$ cat config.mk
export PLATFORM = ihp-sg13g2
export DESIGN_NAME = game_pixel_renderer
export DESIGN_NICKNAME = d
export VERILOG_FILES = /design/src/rtl/game_pixel_renderer.sv
export SDC_FILE = /design/constraint.sdc
export NUM_CORES = 1
export LEC_CHECK = 0
export BUFFER_PORTS_ARGS = -buffer_cell sg13g2_buf_2
export CAP_MARGIN = 30
export CORE_MARGIN = 22
export CORE_UTILIZATION = 30
export DETAILED_ROUTE_END_ITERATION = 16
export SYNTH_ARGS = -nofsm -noshare
export SYNTH_HDL_FRONTEND = slang
export SYNTH_SLANG_ARGS = --single-unit
$ cat constraint.sdc
create_clock -name clk -period 2.53 [get_ports clk]
set_clock_uncertainty 0.15 [all_clocks]
set_input_delay 0.1265 -clock clk [delete_from_list [all_inputs] [get_ports clk]]
set_output_delay 0.1265 -clock clk [all_outputs]
set_load 0.005 [all_outputs]
$ cat src/rtl/game_pixel_renderer.sv
// Pong-style pixel source: per-frame ball/paddle game state plus a registered RGB lookup per raster pixel.
// Optional AUTOPILOT_EN: paddle tracks the ball and the buttons are ignored.
module game_pixel_renderer #(
    parameter int H_ACTIVE     = 640,
    parameter int V_ACTIVE     = 480,
    parameter int BALL_SIZE    = 8,
    parameter int PADDLE_W     = 64,
    parameter int PADDLE_H     = 8,
    parameter int PADDLE_Y     = 456,
    parameter int BALL_SPEED   = 2,
    parameter int PADDLE_SPEED = 4,
    parameter int SERVE_FRAMES = 60
) (
    input  logic       clk,
    input  logic       reset,
    input  logic [9:0] pixel_x,
    input  logic [9:0] pixel_y,
    input  logic       pixel_valid,
    input  logic       frame_start,
    input  logic       btn_left,
    input  logic       btn_right,
    output logic [7:0] red,
    output logic [7:0] green,
    output logic [7:0] blue,
    output logic [7:0] score,
    output logic [1:0] game_state
);
    typedef enum logic [1:0] {ST_SERVE = 2'b00, ST_PLAY = 2'b01, ST_MISS = 2'b10} state_t;

    localparam int CNT_W = $clog2(SERVE_FRAMES + 1);
    localparam logic [9:0] BALL_X0 = 10'((H_ACTIVE - BALL_SIZE) / 2);
    localparam logic [9:0] BALL_Y0 = 10'((V_ACTIVE - BALL_SIZE) / 2);
    localparam logic [9:0] PAD_X0  = 10'((H_ACTIVE - PADDLE_W) / 2);
    localparam logic [9:0] X_MAX_U = 10'(H_ACTIVE - BALL_SIZE);
    localparam logic [9:0] Y_MAX_U = 10'(V_ACTIVE - BALL_SIZE);
    localparam logic [9:0] Y_HIT_U = 10'(PADDLE_Y - BALL_SIZE);
    localparam logic signed [11:0] S_BSPD = 12'(BALL_SPEED);
    localparam logic signed [11:0] S_PSPD = 12'(PADDLE_SPEED);
    localparam logic signed [11:0] S_BSZ  = 12'(BALL_SIZE);
    localparam logic signed [11:0] S_PW   = 12'(PADDLE_W);
    localparam logic signed [11:0] S_PY   = 12'(PADDLE_Y);
    localparam logic signed [11:0] S_XMAX = 12'(H_ACTIVE - BALL_SIZE);
    localparam logic signed [11:0] S_YMAX = 12'(V_ACTIVE - BALL_SIZE);
    localparam logic signed [11:0] S_PMAX = 12'(H_ACTIVE - PADDLE_W);

    state_t           r_state;
    logic [CNT_W-1:0] r_serve_cnt;
    logic [9:0]       r_ball_x, r_ball_y, r_paddle_x;
    logic             r_dx, r_dy;
    logic [7:0]       r_score;

    assign score      = r_score;
    assign game_state = r_state;

    // Render: 11-bit unsigned compares so box right/bottom edges never wrap.
    logic [10:0] w_px, w_py, w_bx11, w_by11, w_pad11;
    logic        w_in_ball, w_in_pad;
    assign w_px      = {1'b0, pixel_x};
    assign w_py      = {1'b0, pixel_y};
    assign w_bx11    = {1'b0, r_ball_x};
    assign w_by11    = {1'b0, r_ball_y};
    assign w_pad11   = {1'b0, r_paddle_x};
    assign w_in_ball = (w_px >= w_bx11) && (w_px < w_bx11 + 11'(BALL_SIZE)) &&
                       (w_py >= w_by11) && (w_py < w_by11 + 11'(BALL_SIZE));
    assign w_in_pad  = (w_px >= w_pad11) && (w_px < w_pad11 + 11'(PADDLE_W)) &&
                       (w_py >= 11'(PADDLE_Y)) && (w_py < 11'(PADDLE_Y + PADDLE_H));

    always_ff @(posedge clk) begin
        if (!reset)               {red, green, blue} <= '0;
        else if (!pixel_valid)    {red, green, blue} <= '0;
        else if (w_in_ball)       {red, green, blue} <= 24'hFFFFFF;
        else if (w_in_pad)        {red, green, blue} <= 24'h00FF00;
        else                      {red, green, blue} <= 24'h000040;
    end

    // Signed 12-bit game arithmetic so steps past the left/top edge go negative.
    logic signed [11:0] w_bx, w_by, w_pad, w_nx, w_ny, w_pad_nxt;
    logic               w_hit;
    assign w_bx  = $signed({2'b00, r_ball_x});
    assign w_by  = $signed({2'b00, r_ball_y});
    assign w_pad = $signed({2'b00, r_paddle_x});
    assign w_nx  = w_bx + (r_dx ? S_BSPD : -S_BSPD);
    assign w_ny  = w_by + (r_dy ? S_BSPD : -S_BSPD);
    assign w_hit = r_dy && (w_by + S_BSZ <= S_PY) && (w_ny + S_BSZ >= S_PY) &&
                   (w_bx + S_BSZ > w_pad) && (w_bx < w_pad + S_PW);

`ifdef AUTOPILOT_EN
    logic signed [11:0] w_target_raw, w_target, w_diff;
    logic               w_unused_btns;
    assign w_unused_btns = btn_left ^ btn_right;
    assign w_target_raw  = w_bx + 12'(BALL_SIZE / 2) - 12'(PADDLE_W / 2);
    assign w_target      = (w_target_raw < 12'sd0) ? 12'sd0 :
                           (w_target_raw > S_PMAX) ? S_PMAX : w_target_raw;
    assign w_diff        = w_target - w_pad;
    always_comb begin
        w_pad_nxt = w_pad;
        if ((w_diff < S_PSPD) && (w_diff > -S_PSPD)) w_pad_nxt = w_target;
        else if (w_diff > 12'sd0)                     w_pad_nxt = w_pad + S_PSPD;
        else                                          w_pad_nxt = w_pad - S_PSPD;
    end
`else
    logic signed [11:0] w_step_l, w_step_r;
    assign w_step_l = w_pad - S_PSPD;
    assign w_step_r = w_pad + S_PSPD;
    always_comb begin
        w_pad_nxt = w_pad;
        if (btn_left && !btn_right)      w_pad_nxt = (w_step_l < 12'sd0) ? 12'sd0 : w_step_l;
        else if (btn_right && !btn_left) w_pad_nxt = (w_step_r > S_PMAX) ? S_PMAX : w_step_r;
    end
`endif

    always_ff @(posedge clk) begin
        if (!reset) begin
            r_state     <= ST_SERVE;
            r_serve_cnt <= '0;
            r_ball_x    <= BALL_X0;
            r_ball_y    <= BALL_Y0;
            r_dx        <= 1'b1;
            r_dy        <= 1'b1;
            r_paddle_x  <= PAD_X0;
            r_score     <= '0;
        end else if (frame_start) begin
            r_paddle_x <= w_pad_nxt[9:0];
            case (r_state)
                ST_SERVE: begin
                    if (r_serve_cnt == CNT_W'(SERVE_FRAMES - 1)) begin
                        r_state     <= ST_PLAY;
                        r_serve_cnt <= '0;
                    end else begin
                        r_serve_cnt <= r_serve_cnt + CNT_W'(1);
                    end
                end
                ST_PLAY: begin
                    if (w_nx < 12'sd0) begin
                        r_ball_x <= '0;
                        r_dx     <= 1'b1;
                    end else if (w_nx > S_XMAX) begin
                        r_ball_x <= X_MAX_U;
                        r_dx     <= 1'b0;
                    end else begin
                        r_ball_x <= w_nx[9:0];
                    end
                    if (!r_dy) begin
                        if (w_ny < 12'sd0) begin
                            r_ball_y <= '0;
                            r_dy     <= 1'b1;
                        end else begin
                            r_ball_y <= w_ny[9:0];
                        end
                    end else if (w_hit) begin
                        r_ball_y <= Y_HIT_U;
                        r_dy     <= 1'b0;
                        if (r_score != 8'hFF) r_score <= r_score + 8'd1;
                    end else if (w_ny >= S_YMAX) begin
                        r_ball_y <= Y_MAX_U;
                        r_state  <= ST_MISS;
                    end else begin
                        r_ball_y <= w_ny[9:0];
                    end
                end
                default: begin
                    r_state     <= ST_SERVE;
                    r_serve_cnt <= '0;
                    r_ball_x    <= BALL_X0;
                    r_ball_y    <= BALL_Y0;
                    r_dx        <= 1'b1;
                    r_dy        <= 1'b1;
                    r_score     <= '0;
                end
            endcase
        end
    end
endmodule
$ cat ihp-sg13g2_excerpts/config.mk
# Some lines of ihp-sg13g2/config.mk
# A value set with ?= is a default, which the design's own settings replace.
export DONT_USE_CELLS += \
sg13g2_lgcp_1 \
sg13g2_sighold \
sg13g2_slgcp_1 \
sg13g2_dfrbp_2
export IO_PLACER_V ?= Metal2
export IO_PLACER_H ?= Metal3
export MIN_ROUTING_LAYER    ?= Metal2
export MAX_ROUTING_LAYER    ?= Metal5
$ cat ihp-sg13g2_excerpts/tech.lef
# Some lines of ihp-sg13g2/lef/sg13g2_tech.lef
LAYER Metal1
  TYPE ROUTING ;
  DIRECTION HORIZONTAL ;
  PITCH 0.42 ;
  WIDTH 0.16 ;
END Metal1
LAYER Metal2
  TYPE ROUTING ;
  DIRECTION VERTICAL ;
  PITCH 0.48 ;
  WIDTH 0.20 ;
END Metal2
LAYER Metal3
  TYPE ROUTING ;
  DIRECTION HORIZONTAL ;
  PITCH 0.42 ;
  WIDTH 0.20 ;
END Metal3
LAYER Metal4
  TYPE ROUTING ;
  DIRECTION VERTICAL ;
  PITCH 0.48 ;
  WIDTH 0.20 ;
END Metal4
LAYER Metal5
  TYPE ROUTING ;
  DIRECTION HORIZONTAL ;
  PITCH 0.42 ;
  WIDTH 0.20 ;
END Metal5
# Some lines of ihp-sg13g2/lef/sg13g2_stdcell.lef
SITE CoreSite
  CLASS CORE ;
  SIZE 0.48 BY 3.78 ;
END CoreSite
$ cat ihp-sg13g2_excerpts/setRC.tcl
# Some lines of ihp-sg13g2/setRC.tcl
# Resistance in kohm and capacitance in pF, per um of wire. Final timing uses extracted values instead.
set_layer_rc -layer Metal2 -resistance 2.53519E-03 -capacitance 1.69121E-04
set_layer_rc -layer Metal3 -resistance 1.54329E-03 -capacitance 1.82832E-04
set_layer_rc -layer Metal4 -resistance 6.31424E-04 -capacitance 1.66454E-04
set_layer_rc -layer Metal5 -resistance 6.84051E-04 -capacitance 8.57431E-05
set_wire_rc -signal -resistance 2.07259E-03 -capacitance 1.73072E-04
set_wire_rc -clock -resistance 2.48603E-03 -capacitance 1.44812E-04
$ cat ihp-sg13g2_excerpts/cells.lib
/* Parts of the Liberty data used for synthesis and timing (excerpt, values as in the source).
   Cells: for some kinds of gate, the type with the most total area after synthesis of the first
   run. Some cells of the worst setup path after synthesis of the first run are included. Delay
   tables are given for some arcs of that path, cut to the rows and columns near its slews and
   loads. Of an arc's conditions, only those that set its delay on the path are kept. Further tables
   are examples, with their first few index points only. Other cells, attributes and tables are
   omitted. */
/* ihp-sg13g2/lib/sg13g2_stdcell_typ_1p20V_25C.lib */
library (sg13g2_stdcell_typ_1p20V_25C) {
  delay_model : table_lookup;
  capacitive_load_unit (1,pf);
  leakage_power_unit : "1pW";
  time_unit : "1ns";
  voltage_unit : "1V";
  nom_temperature : 25;
  nom_voltage : 1.2;
  operating_conditions (sg13g2_stdcell_typ_1p20V_25C) {
    process : 1;
    temperature : 25;
    voltage : 1.2;
  }
  power_lut_template (POWER_7x7ds1) {
    variable_1 : input_transition_time;
    variable_2 : total_output_net_capacitance;
  }
  lu_table_template (TIMING_DELAY_7x7ds1) {
    variable_1 : input_net_transition;
    variable_2 : total_output_net_capacitance;
  }
  power_lut_template (passive_POWER_7x1ds1) {
    variable_1 : input_transition_time;
  }
  cell (sg13g2_a21oi_1) {
    area : 9.072;
    cell_leakage_power : 114.477;
    pin (Y) {
      direction : "output";
      function : "!((A1*A2)+B1)";
    }
    pin (A1) {
      direction : "input";
      capacitance : 0.00301392;
    }
    pin (A2) {
      direction : "input";
      capacitance : 0.00304949;
    }
    pin (B1) {
      direction : "input";
      capacitance : 0.00287829;
    }
  }
  cell (sg13g2_buf_1) {
    area : 7.2576;
    cell_leakage_power : 110.317;
    pin (X) {
      direction : "output";
      function : "A";
    }
    pin (A) {
      direction : "input";
      capacitance : 0.00226339;
    }
  }
  cell (sg13g2_buf_4) {
    area : 14.5152;
    pin (X) {
      direction : "output";
      function : "A";
      timing () {
        related_pin : "A";
        timing_sense : positive_unate;
        timing_type : combinational;
        cell_rise (TIMING_DELAY_7x7ds1) {
          index_1 ("0.0186, 0.0966");
          index_2 ("0.001, 0.0936");
          values ( \
            "0.0708627, 0.146472", \
            "0.112562, 0.189354" \
          );
        }
      }
    }
    pin (A) {
      direction : "input";
      capacitance : 0.00370215;
    }
  }
  cell (sg13g2_dfrbpq_1) {
    area : 48.9888;
    cell_leakage_power : 510.516;
    pin (Q) {
      direction : "output";
      function : "IQ";
      timing () {
        related_pin : "CLK";
        timing_sense : non_unate;
        timing_type : rising_edge;
        cell_rise (TIMING_DELAY_7x7ds1) {
          index_1 ("0.0186, 0.0966");
          index_2 ("0.001, 0.0234");
          values ( \
            "0.156312, 0.221556", \
            "0.193883, 0.259702" \
          );
        }
      }
    }
    pin (CLK) {
      direction : "input";
      capacitance : 0.00276968;
      internal_power () {
        rise_power (passive_POWER_7x1ds1) {
          index_1 ("0.0186, 0.0966, 0.174");
          values ( \
            "0.0110468, 0.0106605, 0.0106869" \
          );
        }
      }
    }
    pin (D) {
      direction : "input";
      capacitance : 0.00141962;
    }
    pin (RESET_B) {
      direction : "input";
      capacitance : 0.00508666;
    }
    ff (IQ,IQN) {
      clear : "RESET_B'";
      clocked_on : "CLK";
      next_state : "D";
    }
  }
  cell (sg13g2_nand3_1) {
    area : 9.072;
    cell_leakage_power : 87.1848;
    pin (Y) {
      direction : "output";
      function : "!(A*B*C)";
      timing () {
        related_pin : "B";
        timing_sense : negative_unate;
        timing_type : combinational;
        cell_rise (TIMING_DELAY_7x7ds1) {
          index_1 ("0.0186, 0.0966");
          index_2 ("0.001, 0.0234");
          values ( \
            "0.0295372, 0.0930953", \
            "0.057047, 0.136423" \
          );
        }
      }
    }
    pin (A) {
      direction : "input";
      capacitance : 0.00287977;
    }
    pin (B) {
      direction : "input";
      capacitance : 0.00300949;
    }
    pin (C) {
      direction : "input";
      capacitance : 0.00297917;
    }
  }
  cell (sg13g2_o21ai_1) {
    area : 9.072;
    cell_leakage_power : 126.64;
    pin (Y) {
      direction : "output";
      function : "!((A1+A2)*B1)";
      timing () {
        related_pin : "A2";
        timing_sense : negative_unate;
        timing_type : combinational;
        cell_rise (TIMING_DELAY_7x7ds1) {
          index_1 ("0.0186, 0.0966");
          index_2 ("0.001, 0.0234");
          values ( \
            "0.0584838, 0.216364", \
            "0.0878974, 0.251992" \
          );
        }
      }
      internal_power () {
        related_pin : "B1";
        rise_power (POWER_7x7ds1) {
          index_1 ("0.0186, 0.0966, 0.174");
          index_2 ("0.001, 0.0234, 0.039");
          values ( \
            "0.00172614, 0.00224959, 0.00224182", \
            "0.00156982, 0.00200902, 0.00204874", \
            "0.00172095, 0.00186158, 0.00200056" \
          );
        }
      }
    }
    pin (A1) {
      direction : "input";
      capacitance : 0.00337155;
    }
    pin (A2) {
      direction : "input";
      capacitance : 0.0033406;
    }
    pin (B1) {
      direction : "input";
      capacitance : 0.00320963;
    }
  }
  cell (sg13g2_or4_1) {
    area : 14.5152;
    pin (X) {
      direction : "output";
      function : "(A+B+C+D)";
      timing () {
        related_pin : "C";
        timing_sense : positive_unate;
        timing_type : combinational;
        cell_fall (TIMING_DELAY_7x7ds1) {
          index_1 ("0.0186, 0.0966");
          index_2 ("0.001, 0.0234");
          values ( \
            "0.166238, 0.252877", \
            "0.191865, 0.279143" \
          );
        }
      }
    }
    pin (A) {
      direction : "input";
      capacitance : 0.00258785;
    }
    pin (B) {
      direction : "input";
      capacitance : 0.00249715;
    }
    pin (C) {
      direction : "input";
      capacitance : 0.00246439;
    }
    pin (D) {
      direction : "input";
      capacitance : 0.00238229;
    }
  }
  cell (sg13g2_xnor2_1) {
    area : 14.5152;
    pin (Y) {
      direction : "output";
      function : "!(A^B)";
      timing () {
        related_pin : "B";
        timing_sense : positive_unate;
        timing_type : combinational;
        when : "A";
        cell_fall (TIMING_DELAY_7x7ds1) {
          index_1 ("0.0186, 0.0966, 0.174");
          index_2 ("0.001, 0.0234");
          values ( \
            "0.0719399, 0.16319", \
            "0.103958, 0.197621", \
            "0.124748, 0.219568" \
          );
        }
      }
    }
    pin (A) {
      direction : "input";
      capacitance : 0.00562179;
    }
    pin (B) {
      direction : "input";
      capacitance : 0.00508831;
    }
  }
}
# Yosys cells after proc, flatten, opt, wreduce, memory -nomap -nowiden
# Index checks and enable logic that the tools add are counted.
totals:
  in_bits: 26
  output_inout_bits: 34
  elab_cells: 114
  reg_bits: 72
classes:
  muxes: 37
  reduce_logical: 23
  eq_ne: 10
  addsub: 13
  bitwise_logic: 2
  order_cmp: 18
op_table:
  columns: ["operator", "n"]
  rows:
  - ["10-bit two-way mux", 10]
  - ["8-bit two-way mux", 7]
  - ["10-bit by 4-bit adder with 11-bit output (second input constant)", 4]
  - ["10-bit by 11-bit < comparator with 1-bit output", 4]
  - ["10-bit one-hot mux with 2 select lines", 2]
  - ["10-bit greater-or-equal comparator", 3]
  - ["11-bit by 12-bit adder with 12-bit output", 2]
  - ["12-bit by 10-bit greater-or-equal comparator with 1-bit output (second input constant)", 2]
  - ["12-bit by 1-bit < comparator with 1-bit output (second input constant)", 2]
  - ["12-bit two-way mux", 2]
  - ["10-bit by 7-bit adder with 11-bit output (second input constant)", 2]
  - ["8-bit one-hot mux with 2 select lines", 1]
  - ["12-bit by 5-bit adder with 12-bit output (second input constant)", 1]
  - ["12-bit by 11-bit > comparator with 1-bit output (second input constant)", 1]
  - ["1-bit logical AND", 12]
  - ["2-bit != test (second input constant)", 6]
  - ["6-bit one-hot mux with 2 select lines", 1]
  - ["10-bit by 3-bit adder with 11-bit output (second input constant)", 1]
  - ["11-bit by 10-bit > comparator with 1-bit output", 1]
  - ["11-bit by 10-bit > comparator with 1-bit output (second input constant)", 1]
  - ["11-bit by 9-bit less-or-equal comparator with 1-bit output (second input constant)", 1]
  - ["11-bit by 1-bit < comparator with 1-bit output (second input constant)", 1]
  - ["10-bit by 3-bit subtractor with 11-bit output (second input constant)", 1]
  - ["10-bit by 9-bit greater-or-equal comparator with 1-bit output (second input constant)", 1]
  - ["20 further kinds", 34]

# Depth between registers and ports, before layout
# Gate-level depths: netlist of the first run.
logic_depth:
  word_depth: 10
  depth_mapped: 12
  mapped_depth_nobuf: 8

# Least setup slack after synthesis of the first run
# Ideal clock, no wire load.
synth_timing:
  path_type: "reg2reg"
  from: "register r_ball_x[6]"
  to: "register r_score[6] (netlist: score[6])"
  synth_period_minus_slack_ns: 1.754
  required_ns: 2.261
  slack_ns: 0.776
  stages_incl_launch_ff: 13
  path_buffers: 4
  arrival_time_ns: 1.485
  setup_ns: 0.119
  cell_sequence: "dfrbpq_1 buf_4 nand4_1 buf_4 or2_1 buf_4 xnor2_1 a21o_1 o21ai_1 nand4_1 buf_8 or4_1 nand3_1"
synth_via:
  elab_chain_len: 6
  word_cells_on_any_way: 7
  classes_between: "add/sub: 1; order compare: 2; eq/ne: 1; reduce/logical: 3"
synth_rtl:
  columns: ["item", "line_no", "rtl"]
  rows:
  - ["start, declared", "48", "logic [9:0] r_ball_x, r_ball_y, r_paddle_x;"]
  - ["start signal, assigned", "141", "r_ball_x <= w_nx[9:0];"]
  - ["10-bit by 4-bit adder with 11-bit output", "85", "(w_bx + S_BSZ > w_pad) && (w_bx < w_pad + S_PW);"]
  - ["11-bit by 10-bit > comparator with 1-bit output", "85", null]
  - ["1-bit logical AND", "84", "assign w_hit = r_dy && (w_by + S_BSZ <= S_PY) && (w_ny + S_BSZ >= S_PY) &&"]
  - ["1-bit logical AND *", "85", null]
  - ["2-bit != test (no line) *", null, null]
  - ["5-bit AND reduction (no line) *", null, null]
  - ["end signal, assigned", "153", "if (r_score != 8'hFF) r_score <= r_score + 8'd1;"]
  - ["end, declared", "50", "logic [7:0] r_score;"]
# Every way passes the cells marked *; elsewhere a longest branch is shown, timed or not.
# A chain may end at the register's enable or synchronous reset.

# Worst setup path after layout of the first run
layout_timing:
  from: "register r_ball_x[6]"
  to: "register r_ball_x[4]"
layout_via:
  elab_chain_len: 5
  word_cells_on_any_way: 6
  classes_between: "add/sub: 1; order compare: 2; mux: 3"
layout_rtl:
  columns: ["item", "line_no", "rtl"]
  rows:
  - ["11-bit by 12-bit adder with 12-bit output *", "82", "assign w_nx = w_bx + (r_dx ? S_BSPD : -S_BSPD);"]
  - ["12-bit by 11-bit > comparator with 1-bit output", "137", "end else if (w_nx > S_XMAX) begin"]
  - ["10-bit two-way mux", "137", null]
  - ["10-bit two-way mux *", "134", "if (w_nx < 12'sd0) begin"]
  - ["10-bit one-hot mux with 2 select lines *", "124", "case (r_state)"]
# Marked as above.

# Cells and area after synthesis of the first run, for the excerpt's cell types
synth_cell_usage:
  columns: ["cell_type", "n", "total_area_um2"]
  rows:
  - ["dfrbpq_1", 47, 2302.5]
  - ["o21ai_1", 101, 916.3]
  - ["a21oi_1", 60, 544.3]
  - ["nand3_1", 60, 544.3]
  - ["buf_1", 72, 522.5]
  - ["xnor2_1", 15, 217.7]
  - ["buf_4", 6, 87.1]
  - ["or4_1", 5, 72.6]
  - ["types not in the excerpt (28)", 450, 4319.3]
  - ["all cells", 816, 9526.7]

# Cell delays on the worst setup path before layout of the first run
# Ideal clock, no wire load.
synth_launch:
  path_type: "reg2reg"
  launch_clk_at_ns: 0.0000
synth_path_arcs:
  columns: ["cell_type", "pins", "edges", "in_slew_ns", "load_pF", "cell_delay_ns", "t_out_ns"]
  rows:
  - ["dfrbpq_1", "CLK -> Q", "rise -> rise", 0.0000, 0.0039, 0.1557, 0.1557]
  - ["buf_4", "A -> X", "rise -> rise", 0.0281, 0.0219, 0.0930, 0.2487]
  - ["nand4_1", "D -> Y", "rise -> fall", 0.0393, 0.0036, 0.1101, 0.3588]
  - ["buf_4", "A -> X", "fall -> fall", 0.0818, 0.0198, 0.1060, 0.4648]
  - ["or2_1", "B -> X", "fall -> fall", 0.0320, 0.0036, 0.0989, 0.5637]
  - ["buf_4", "A -> X", "fall -> fall", 0.0303, 0.0286, 0.0872, 0.6509]
  - ["xnor2_1", "B -> Y", "fall -> fall", 0.0368, 0.0026, 0.0858, 0.7367]
  - ["a21o_1", "B1 -> X", "fall -> fall", 0.0450, 0.0032, 0.1073, 0.8441]
  - ["o21ai_1", "A2 -> Y", "fall -> rise", 0.0283, 0.0093, 0.1212, 0.9653]
  - ["nand4_1", "D -> Y", "rise -> fall", 0.1296, 0.0084, 0.1772, 1.1425]
  - ["buf_8", "A -> X", "fall -> fall", 0.1403, 0.0329, 0.1258, 1.2684]
  - ["or4_1", "C -> X", "fall -> fall", 0.0323, 0.0029, 0.1781, 1.4465]
  - ["nand3_1", "B -> Y", "fall -> rise", 0.0418, 0.0014, 0.0390, 1.4854]
synth_path_end:
  arrival_time_ns: 1.4854
  required_ns: 2.2609
  slack_ns: 0.7755

==> metrics.txt, run 1 <==
total grt overflow=0; most frequent cells in the layout=o21ai_1 (101), buf_1 (71), nor2_1 (65); Clock Latency Late Sink=around 0.18 ns; final setup vio count=0; initial antenna violation count=0; Max VDD drop=between 5 and 6 mV; Power Dens Cells=159 nW/um2; synth unique cells=36; Slew Viols, Final=0; Max-Cap Viols=0; total number of vias=approximately 5800; Comb power frac=under 10%; leading cell type in the layout, fill and taps excluded=o21ai_1; WS Path Type=flip-flop to flip-flop; layout cell share with drive strength beyond 1=about 8.4%; full die area=roughly 49000 um2; FF+latch count, synth=47; TAP cells=0; crit path DAT=2.12 ns; cts hold-fix bufs=0; Startpoint Class=flip-flop; clk sinks=47; largest net degree at the start of global routing=9; Critical Path Sink Type=flip-flop; clock network power share=about 30%; nets=roughly 930; static leakage=between 1000 and 1500 nW; Finished Core Util=between 30% and 40%; Worst Slack Setup Final=between 0.3 and 0.4 ns; # IOs=60; final hold vios=0; CTS Root Cell=buf_8; HPWL Detailed=17800 um; post-layout min period=about 2.2 ns; Ant. Diodes=0; Pre-antenna DRT Iters=5; final std cells w/o fill=between 900 and 1000; pre-CTS setup slack=about 0.37 ns; Post-DP Area=around 10000 um2; Core Rows=46; Worst EP required=between 2 and 2.5 ns; overall routed net length=around 22000 um; sequential share of power=61.0%; Metal2 wire length=roughly 11000 um; chip width=between 200 and 250 um; vias in the first global route=between 5000 and 6000; top cell type's share of synthesized area=24.2%; gpl congestion=about 0.52; Fill cells=around 2100; unrepaired setup endpoints after global routing=false; IO Port Bufs=between 50 and 60; Via density=about 6.4; CTS H-tree lvls=3; per-cell routed wire length=about 25 um; hold crit path type=primary input to flip-flop; area grow syn2layout=7.69%; max-fanout violation count=0; Crit Path Max Fanout=8; TritonCTS buffer count=9; post-route ant nets=0; Pwr Total=around 1.6 mW; placed insts=892; fmax=roughly 0.45 GHz; Seq/Total Area, Yosys=24.2%; Syn Inst Count=between 800 and 900; routed wl Metal3=between 10000 and 15000 um; status=complete, no violations; DRC=0; Clock transition at path regs=0.03 ns; top cells by area, synth=dfrbpq_1 (24%), o21ai_1 (9.6%), a21oi_1 (5.7%); cells resized by post-CTS repair=0; largest area contributor in the synthesized netlist=dfrbpq_1; yosys warns=1; CTS tree=done; max_slew headroom=around four fifths; setup TNS=0 ns; GR Util All Layers=5.99%; NetSw=319 uW; core area=31000 um2; first-pass GRT wire length=approximately 35000 um; Detail Route Metal4 WL=between 1000 and 1500 um; syn avg cell area=11.7 um2; Slew @ Worst Pin=approximately 0.52 ns; predominant post-synthesis flop cell=dfrbpq_1; Switching Share=19.6%; Starting DRT DRC Count=~390; fin area=slightly above 10000 um2; initial core utilization=30.8%; Cell Area, Synth=between 9000 and 10000 um2; internal power=about 1.3 mW; hold slack final=roughly 0.055 ns; Die Y=roughly 220 um; Final Cycle Share=approximately 88%; Post-CTS Repair Setup Buffers=0; CTS Buffer Depth=2
[area by class of cell]
type	instances	area (um2)	area share [%]
Multi-Input combinational cell	625	6110	59.5
Sequential cell	47	2300	22.4
Timing Repair Buffer	130	1060	10.3
Tie cell	47	341	3.32
Inverter	43	236	2.30
Clock buffer	9	212	2.07
Clock inverter	1	5.44	0.0531
[power by group through the flow]
stage               combinational, mW  sequential (mW)  clock, mW
floorplan                       0.117            0.999          0
global placement                0.156             1.00          0
detailed placement              0.157             1.00          0
CTS                             0.158            0.994      0.492
global route                    0.180            0.995      0.519
finish                          0.160            0.995      0.475
[layer usage]
| metal | up-vias | global-route usage (%) | share of wire, % |
|---|---|---|---|
| Metal1 | 2987 | - | - |
| Metal4 | 0 | 0.0908 | 4.6 |
| Metal2 | 2648 | 14.9 | 50 |
| Metal5 | - | 0 | 0 |
| Metal3 | 181 | 9.54 | 45 |
[Yosys cell counts, types with 12 or more instances]
master    instances
a21o_1           20
a21oi_1          60
a221oi_1         22
a22oi_1          20
and2_1           17
buf_1            72
buf_2            19
dfrbpq_1         47
inv_1            42
nand2_1          55
nand2b_1         33
nand3_1          60
nand4_1          19
nor2_1           65
nor2b_1          39
nor3_1           28
nor4_1           12
o21ai_1         101
xnor2_1          15
[cells by family after synthesis]
| logic type | after synthesis | share of synthesized area, % |
|---|---|---|
| other | 1 | 0.0762 |
| muxes | 8 | 1.52 |
| DFF | 47 | 24.2 |
| and+or+nand+nor | 375 | 36.1 |
| xor gates and xnor gates | 19 | 2.89 |
| AOI/OAI and AO/OA | 223 | 23.6 |
| buffers and inverters | 143 | 11.7 |
[flip-flops by register name (all words and copies together), names as in the netlist]
| name | flops |
|---|---|
| r_ball_x | 9 |
| r_ball_y | 9 |
| r_paddle_x | 8 |
| score | 8 |
| r_serve_cnt | 6 |
| game_state | 2 |
| blue | 1 |
| green | 1 |
| r_dx | 1 |
| r_dy | 1 |
| red | 1 |
[final timing paths]
path                               startpoint       endpoint  slack, ns  depth (start not counted)
worst min register to register  r_paddle_x[5]  r_paddle_x[5]       0.19                          1
worst max register to register    r_ball_x[6]    r_ball_x[4]       0.31                         11
worst min-delay path                    reset    r_ball_x[8]       0.05                          2
worst max-delay path              r_ball_x[6]    r_ball_x[4]       0.31                         11
[critical path: stages (launching register included)]
cell and delay (ns):
dfrbpq_1 0.23, buf_1 0.17, buf_1 0.21, or3_1 0.17
a21oi_1 0.05, o21ai_1 0.12, nand3_1 0.14, a21o_1 0.14
a221oi_1 0.40, buf_1 0.20, nor2b_1 0.05, o21ai_1 0.07
No activity file was read; power rests on OpenSTA's default activity.
==> run 2, diff against run 1 <==
--- a/config.mk
+++ b/config.mk
@@ -5,6 +5,7 @@
 export SDC_FILE = /design/constraint.sdc
 export NUM_CORES = 1
 export LEC_CHECK = 0
+export ABC_AREA = 1
 export BUFFER_PORTS_ARGS = -buffer_cell sg13g2_buf_2
 export CAP_MARGIN = 30
 export CORE_MARGIN = 22
==> run 2 against run 1 <==
Synthesized cell count is 7.6% lower; critical path depth increased by 4; largest cell class unchanged; global-route usage shrank 0.95 points; clock power decreased by 3%; final cell count shrank 7.3%; utilization increased by 0.17 points; setup slack better by 0.16 ns; largest power group unchanged.
==> metrics.txt, run 2 <==
status=complete, no violations; vias in the first global route=between 4000 and 5000; final hold vios=0; most frequent cells in the layout=nand2_1 (152), nor2_1 (104), inv_1 (97); post-layout min period=2.05 ns; Core Rows=43; CTS H-tree lvls=3; static leakage=1140 nW; largest net degree at the start of global routing=9; total grt overflow=0; pre-CTS setup slack=between 0.4 and 0.5 ns; cts hold-fix bufs=0; HPWL Detailed=13500 um; CTS tree=done; grt peak-use layer=Metal2; syn avg cell area=11.1 um2; initial core utilization=a little under a third; fmax=~0.5 GHz; WS Path Type=flip-flop to flip-flop; Metal2 Track Usage GR=a little under an eighth; global-route track usage on Metal4=0%; largest area contributor in the synthesized netlist=dfrbpq_1; Pwr Total=between 2 and 2.5 mW; Post-synth top cells=nand2_1 (152), nor2_1 (104), inv_1 (96); gpl congestion=approximately 0.56; Pre-antenna DRT Iters=4; TAP cells=0; Post-DP Area=around 8800 um2; area grow syn2layout=8.21%; crit path DAT=just under 2 ns; Final Cycle Share=between 80 and 90%; Detail Route Metal4 WL=between 150 and 200 um; DRC=0; Metal2 wire length=around 8500 um; Slew Viols, Final=0; synth unique cells=35; unrepaired setup endpoints after global routing=false; GR Util All Layers=~5.0%; total number of vias=4552; first-pass GRT wire length=~27000 um; full die area=~44000 um2; routed wl Metal3=7760 um; fin area=roughly 9000 um2; FF+latch count, synth=47; post-route ant nets=0; yosys warns=1; Crit Path Max Fanout=8; Via density=approximately 5.4; setup TNS=0 ns; Critical Path Sink Type=flip-flop; predominant post-synthesis flop cell=dfrbpq_1; max_slew headroom=between 80 and 90%; Metal3 usage=under 10%; top cells by area, synth=dfrbpq_1 (28%), nand2_1 (13%), nor2_1 (9.1%); TritonCTS buffer count=9; Worst Slack Setup Final=between 0.4 and 0.5 ns; initial antenna violation count=0; CTS Root Cell=buf_8; Finished Core Util=~33%; Starting DRT DRC Count=about 160; nets=~860; Regs by FF count=r_ball_x (9), r_ball_y (9); Worst EP required=2.43 ns; chip width=around 210 um; most numerous cell in the Yosys netlist=nand2_1; Syn Inst Count=between 700 and 800; Post-CTS Repair Setup Buffers=0; core area=approximately 27000 um2; Fill cells=around 1900; Clock Latency Late Sink=roughly 0.18 ns; Power Dens Cells=between 200 and 250 nW/um2; clk sinks=between 40 and 50; cells resized by post-CTS repair=0; max-fanout violation count=0; layout cell share with drive strength beyond 1=12.6%; hold crit path type=primary input to flip-flop; CTS Buffer Depth=2; Clock transition at path regs=roughly 0.030 ns; Seq/Total Area, Yosys=between 20% and 30%; IO Port Bufs=between 50 and 60; top cell type's share of synthesized area=around 28%; overall routed net length=between 15000 and 20000 um; per-cell routed wire length=between 15 and 20 um; leading cell type in the layout, fill and taps excluded=nand2_1; Startpoint Class=flip-flop; Slew @ Worst Pin=roughly 0.32 ns; Max VDD drop=2.08 mV; footprint of the multi-input gates=4880 um2; Die Y=211 um; Max-Cap Viols=0; Ant. Diodes=0; # IOs=60; Reg area=about 2300 um2; Cell Area, Synth=between 8000 and 9000 um2; final setup vio count=0
## run 2: cell types whose count changed after synthesis, sizes merged, moves of 10 or more
cell / change
inv: +66
nand2: +107
buf: -52
nor4: -10
a221oi: -14
nand4: -14
nand3: -12
nor2b: -29
and2: -12
o21ai: -59
nor3: -20
nand2b: -10
a21o: -16
nor2: +46
## run 2: worst max-delay path, stage by stage, from the launching register on
cell and delay, ns:
dfrbpq_1 0.27, buf_2 0.17, nand2_2 0.08, a21oi_2 0.09, nand2b_2 0.06, nand3_1 0.06, nand3_1 0.10, nand3_1 0.07
nand2_1 0.08, xor2_1 0.15, nand2_1 0.09, nand3_1 0.07, nand3_1 0.13, a21oi_2 0.19, nand2b_1 0.11, a21oi_2 0.07
## run 2: stage by stage
stage	std cells	hold WS, ns
after floorplan	800	0.111
after global placement	826	0.160
after detailed placement	826	0.165
after CTS	836	0.0162
after global routing	836	0.0427
final	836	0.0267
## run 2: cells by family (layout without fill, tap and decap cells)
kind of cell / Yosys count / in the layout / share of synthesized area (%)
buffers and inverters: 158 / 194 / 13.7
flip-flops: 47 / 47 / 27.6
other: 1 / 47 / 0.0871
AO/OA/AOI/OAI: 132 / 132 / 15.7
AND/OR/NAND/NOR: 385 / 385 / 37.5
XOR/XNOR: 31 / 31 / 5.40
## run 2: worst paths after layout
path	start	to	slack, ns	depth (start not counted)
worst min register to register	score[6]	score[6]	0.17	2
worst min-delay path	pixel_valid	green[6]	0.03	3
worst max register to register	r_dy	score[2]	0.48	15
worst max-delay path	r_dy	score[2]	0.48	15
## run 2: layout make-up
type,count,area share (%)
clock inverters,1,0.0604
clock buffers,9,2.35
multi-input cells,548,54.1
tie cells,47,3.78
flip-flops and latches,47,25.5
inverters,109,6.92
repair buffers,75,7.20
## run 2: per-layer routing
| metal | vias to the layer above | part of all wire [%] |
|---|---|---|
| Metal3 | 40 | 47 |
| Metal4 | 0 | 1.2 |
| Metal5 | - | 0 |
| Metal2 | 1972 | 52 |
| Metal1 | 2540 | - |
## run 2: power by group
part / total [mW] / switching (mW) / internal (mW)
Clock: 0.462 / 0.198 / 0.263
Combinational: 0.547 / 0.339 / 0.208
Sequential: 1.07 / 0.0386 / 1.03
Total: 2.08 / 0.576 / 1.50
==> run 3, diff against run 2 <==
--- a/config.mk
+++ b/config.mk
@@ -5,7 +5,7 @@
 export SDC_FILE = /design/constraint.sdc
 export NUM_CORES = 1
 export LEC_CHECK = 0
-export ABC_AREA = 1
+export ABC_AREA = 0
 export BUFFER_PORTS_ARGS = -buffer_cell sg13g2_buf_2
 export CAP_MARGIN = 30
 export CORE_MARGIN = 22
==> constraint.sdc (replaced) <==
create_clock -name clk -period 1.9 [get_ports clk]
set_clock_uncertainty 0.15 [all_clocks]
set_input_delay 0.095 -clock clk [delete_from_list [all_inputs] [get_ports clk]]
set_output_delay 0.095 -clock clk [all_outputs]
set_load 0.005 [all_outputs]
==> run 3 against run 2 <==
Sequential share of layout area down 4.1 points; global-route usage increased by 1.1 points; critical path type unchanged; total power grew 4.6%; flip-flop and latch count stayed put; via count grew 34%.
==> metrics.txt, run 3 (synthesis gave the netlist of run 1 again) <==
status=complete, no violations; CTS Root Cell=buf_8; Slew @ Worst Pin=0.360 ns; WS Path Type=flip-flop to flip-flop; area grow syn2layout=13.3%; Slowest Stage Delay on Critical Path=between 0.2 and 0.25 ns; IO Port Bufs=57; Core Rows=46; footprint of the multi-input gates=6160 um2; DRC=0; Switching Share=19.6%; TritonCTS buffer count=9; vias in the first global route=between 5000 and 6000; static leakage=about 1300 nW; initial core utilization=a little under a third; HPWL Detailed=between 15000 and 20000 um; Max-Cap Viols=0; Critical Path Sink Type=flip-flop; Crit Path Max Fanout=8; Slew Viols, Final=0; Fill cells=roughly 2100; final hold vios=0; Ant. Diodes=0; overall routed net length=23100 um; Power Dens Cells=a little over 200 nW/um2; Clock transition at path regs=0.03 ns; post-layout min period=between 1.5 and 2 ns; Comb power frac=about a tenth; CP cell instances=buf_1, nor2b_1, a221oi_1, o21ai_1, nand3_1, a21oi_2, nand4_1, buf_2, or4_1, nand3_1; cts hold-fix bufs=0; full die area=between 40000 and 50000 um2; CTS tree=done; hold crit path type=primary input to flip-flop; core area=roughly 31000 um2; crit path max-delay cell type=dfrbpq_2; NetSw=426 uW; total number of vias=between 6000 and 7000; final setup vio count=0; CTS H-tree lvls=3; max_slew headroom=85.7%; CP dominant cell by count=nand3_1; Final Cycle Share=a little over nine tenths; max-fanout violation count=0; crit path DAT=roughly 1.8 ns; nets=985; WHS Path Cells=4; setup TNS=0 ns; clock network power share=29.0%; fmax=between 0.5 and 0.6 GHz; largest net degree at the start of global routing=9; fin area=around 11000 um2; Via density=~6.4; unrepaired setup endpoints after global routing=true; chip width=around 220 um; CTS Buffer Depth=2; leading cell type in the layout, fill and taps excluded=buf_1; worst reg2reg path depth=10; Post-DP Area=around 10000 um2; Regs by FF count=r_ball_x (9), r_ball_y (9); TAP cells=0; Startpoint Class=flip-flop; sequential share of power=around three fifths; Worst EP required=1.81 ns; layout cell share with drive strength beyond 1=a little under an eighth; clk sinks=between 40 and 50; gpl congestion=between 0.5 and 0.6; Die Y=222 um; Clock Latency Late Sink=between 0.15 and 0.2 ns; Max VDD drop=6.15 mV; internal power=~1.7 mW; Starting DRT DRC Count=438; first-pass GRT wire length=35800 um; Reg area=2320 um2; per-cell routed wire length=24.1 um; Pre-antenna DRT Iters=4; total grt overflow=0; # IOs=60; GR Util All Layers=6.14%; initial antenna violation count=0; most frequent cells in the layout=buf_1 (109), o21ai_1 (101), buf_2 (73); post-route ant nets=0
-- run 3: final timing paths --
kind              slack, ns             end      startpoint
hold / removal         0.06        green[6]     pixel_valid
setup / recovery       0.03        score[0]     r_ball_x[5]
hold reg to reg        0.20  r_serve_cnt[3]  r_serve_cnt[3]
setup reg to reg       0.03        score[0]     r_ball_x[5]
-- run 3: timing repair --
item	CTS	global route
pin swaps	0	20
resized for setup	1	27
setup buffers	0	13
endpoints found under the setup margin	5	23
-- run 3: area by class of cell --
| class | instances | share of cell area, % |
|---|---|---|
| Tie cell | 47 | 3.16 |
| Timing Repair Buffer | 186 | 14.1 |
| Clock buffer | 9 | 1.97 |
| Sequential cell | 47 | 21.5 |
| Inverter | 43 | 2.22 |
| Clock inverter | 1 | 0.0504 |
| Multi-Input combinational cell | 625 | 57.0 |
-- run 3: layer usage --
| layer | part of all wire [%] | vias up | wire length [um] | global-route usage, % |
|---|---|---|---|---|
| Metal1 | - | 3109 | - | - |
| Metal2 | 51 | 2792 | 11700 | 15.4 |
| Metal3 | 45 | 188 | 10300 | 9.72 |
| Metal4 | 4.6 | 2 | 1050 | 0.136 |
| Metal5 | 0.074 | - | 17 | 0 |
-- run 3: power groups by stage --
stage	Sequential [mW]	Clock [mW]	Combinational, mW
finish	1.33	0.631	0.217
global route	1.33	0.689	0.243
CTS	1.33	0.651	0.212
detailed placement	1.34	0	0.211
global placement	1.34	0	0.209
floorplan	1.33	0	0.155
-- run 3: metrics by stage --
stage                     cells  worst slack [ns]  util, %  power (mW)  hold slack [ns]
after detailed placement    935            0.0108     33.5        1.55            0.180
after CTS                   945           0.00659     34.2        2.19           0.0511
final                       958            0.0316     34.9        2.17           0.0589
after floorplan             862             0.146        -        1.49            0.100
after global routing        958           -0.0779     34.9        2.26           0.0631
after global placement      935            0.0383     33.5        1.55            0.179
-- run 3: worst max-delay path: cells and delay by family (launching register included) --
family,cells,cell delay [ns]
AND/OR/NAND/NOR,5,0.74
buffers and inverters,2,0.32
AO/OA/AOI/OAI,3,0.33
flip-flops,1,0.21
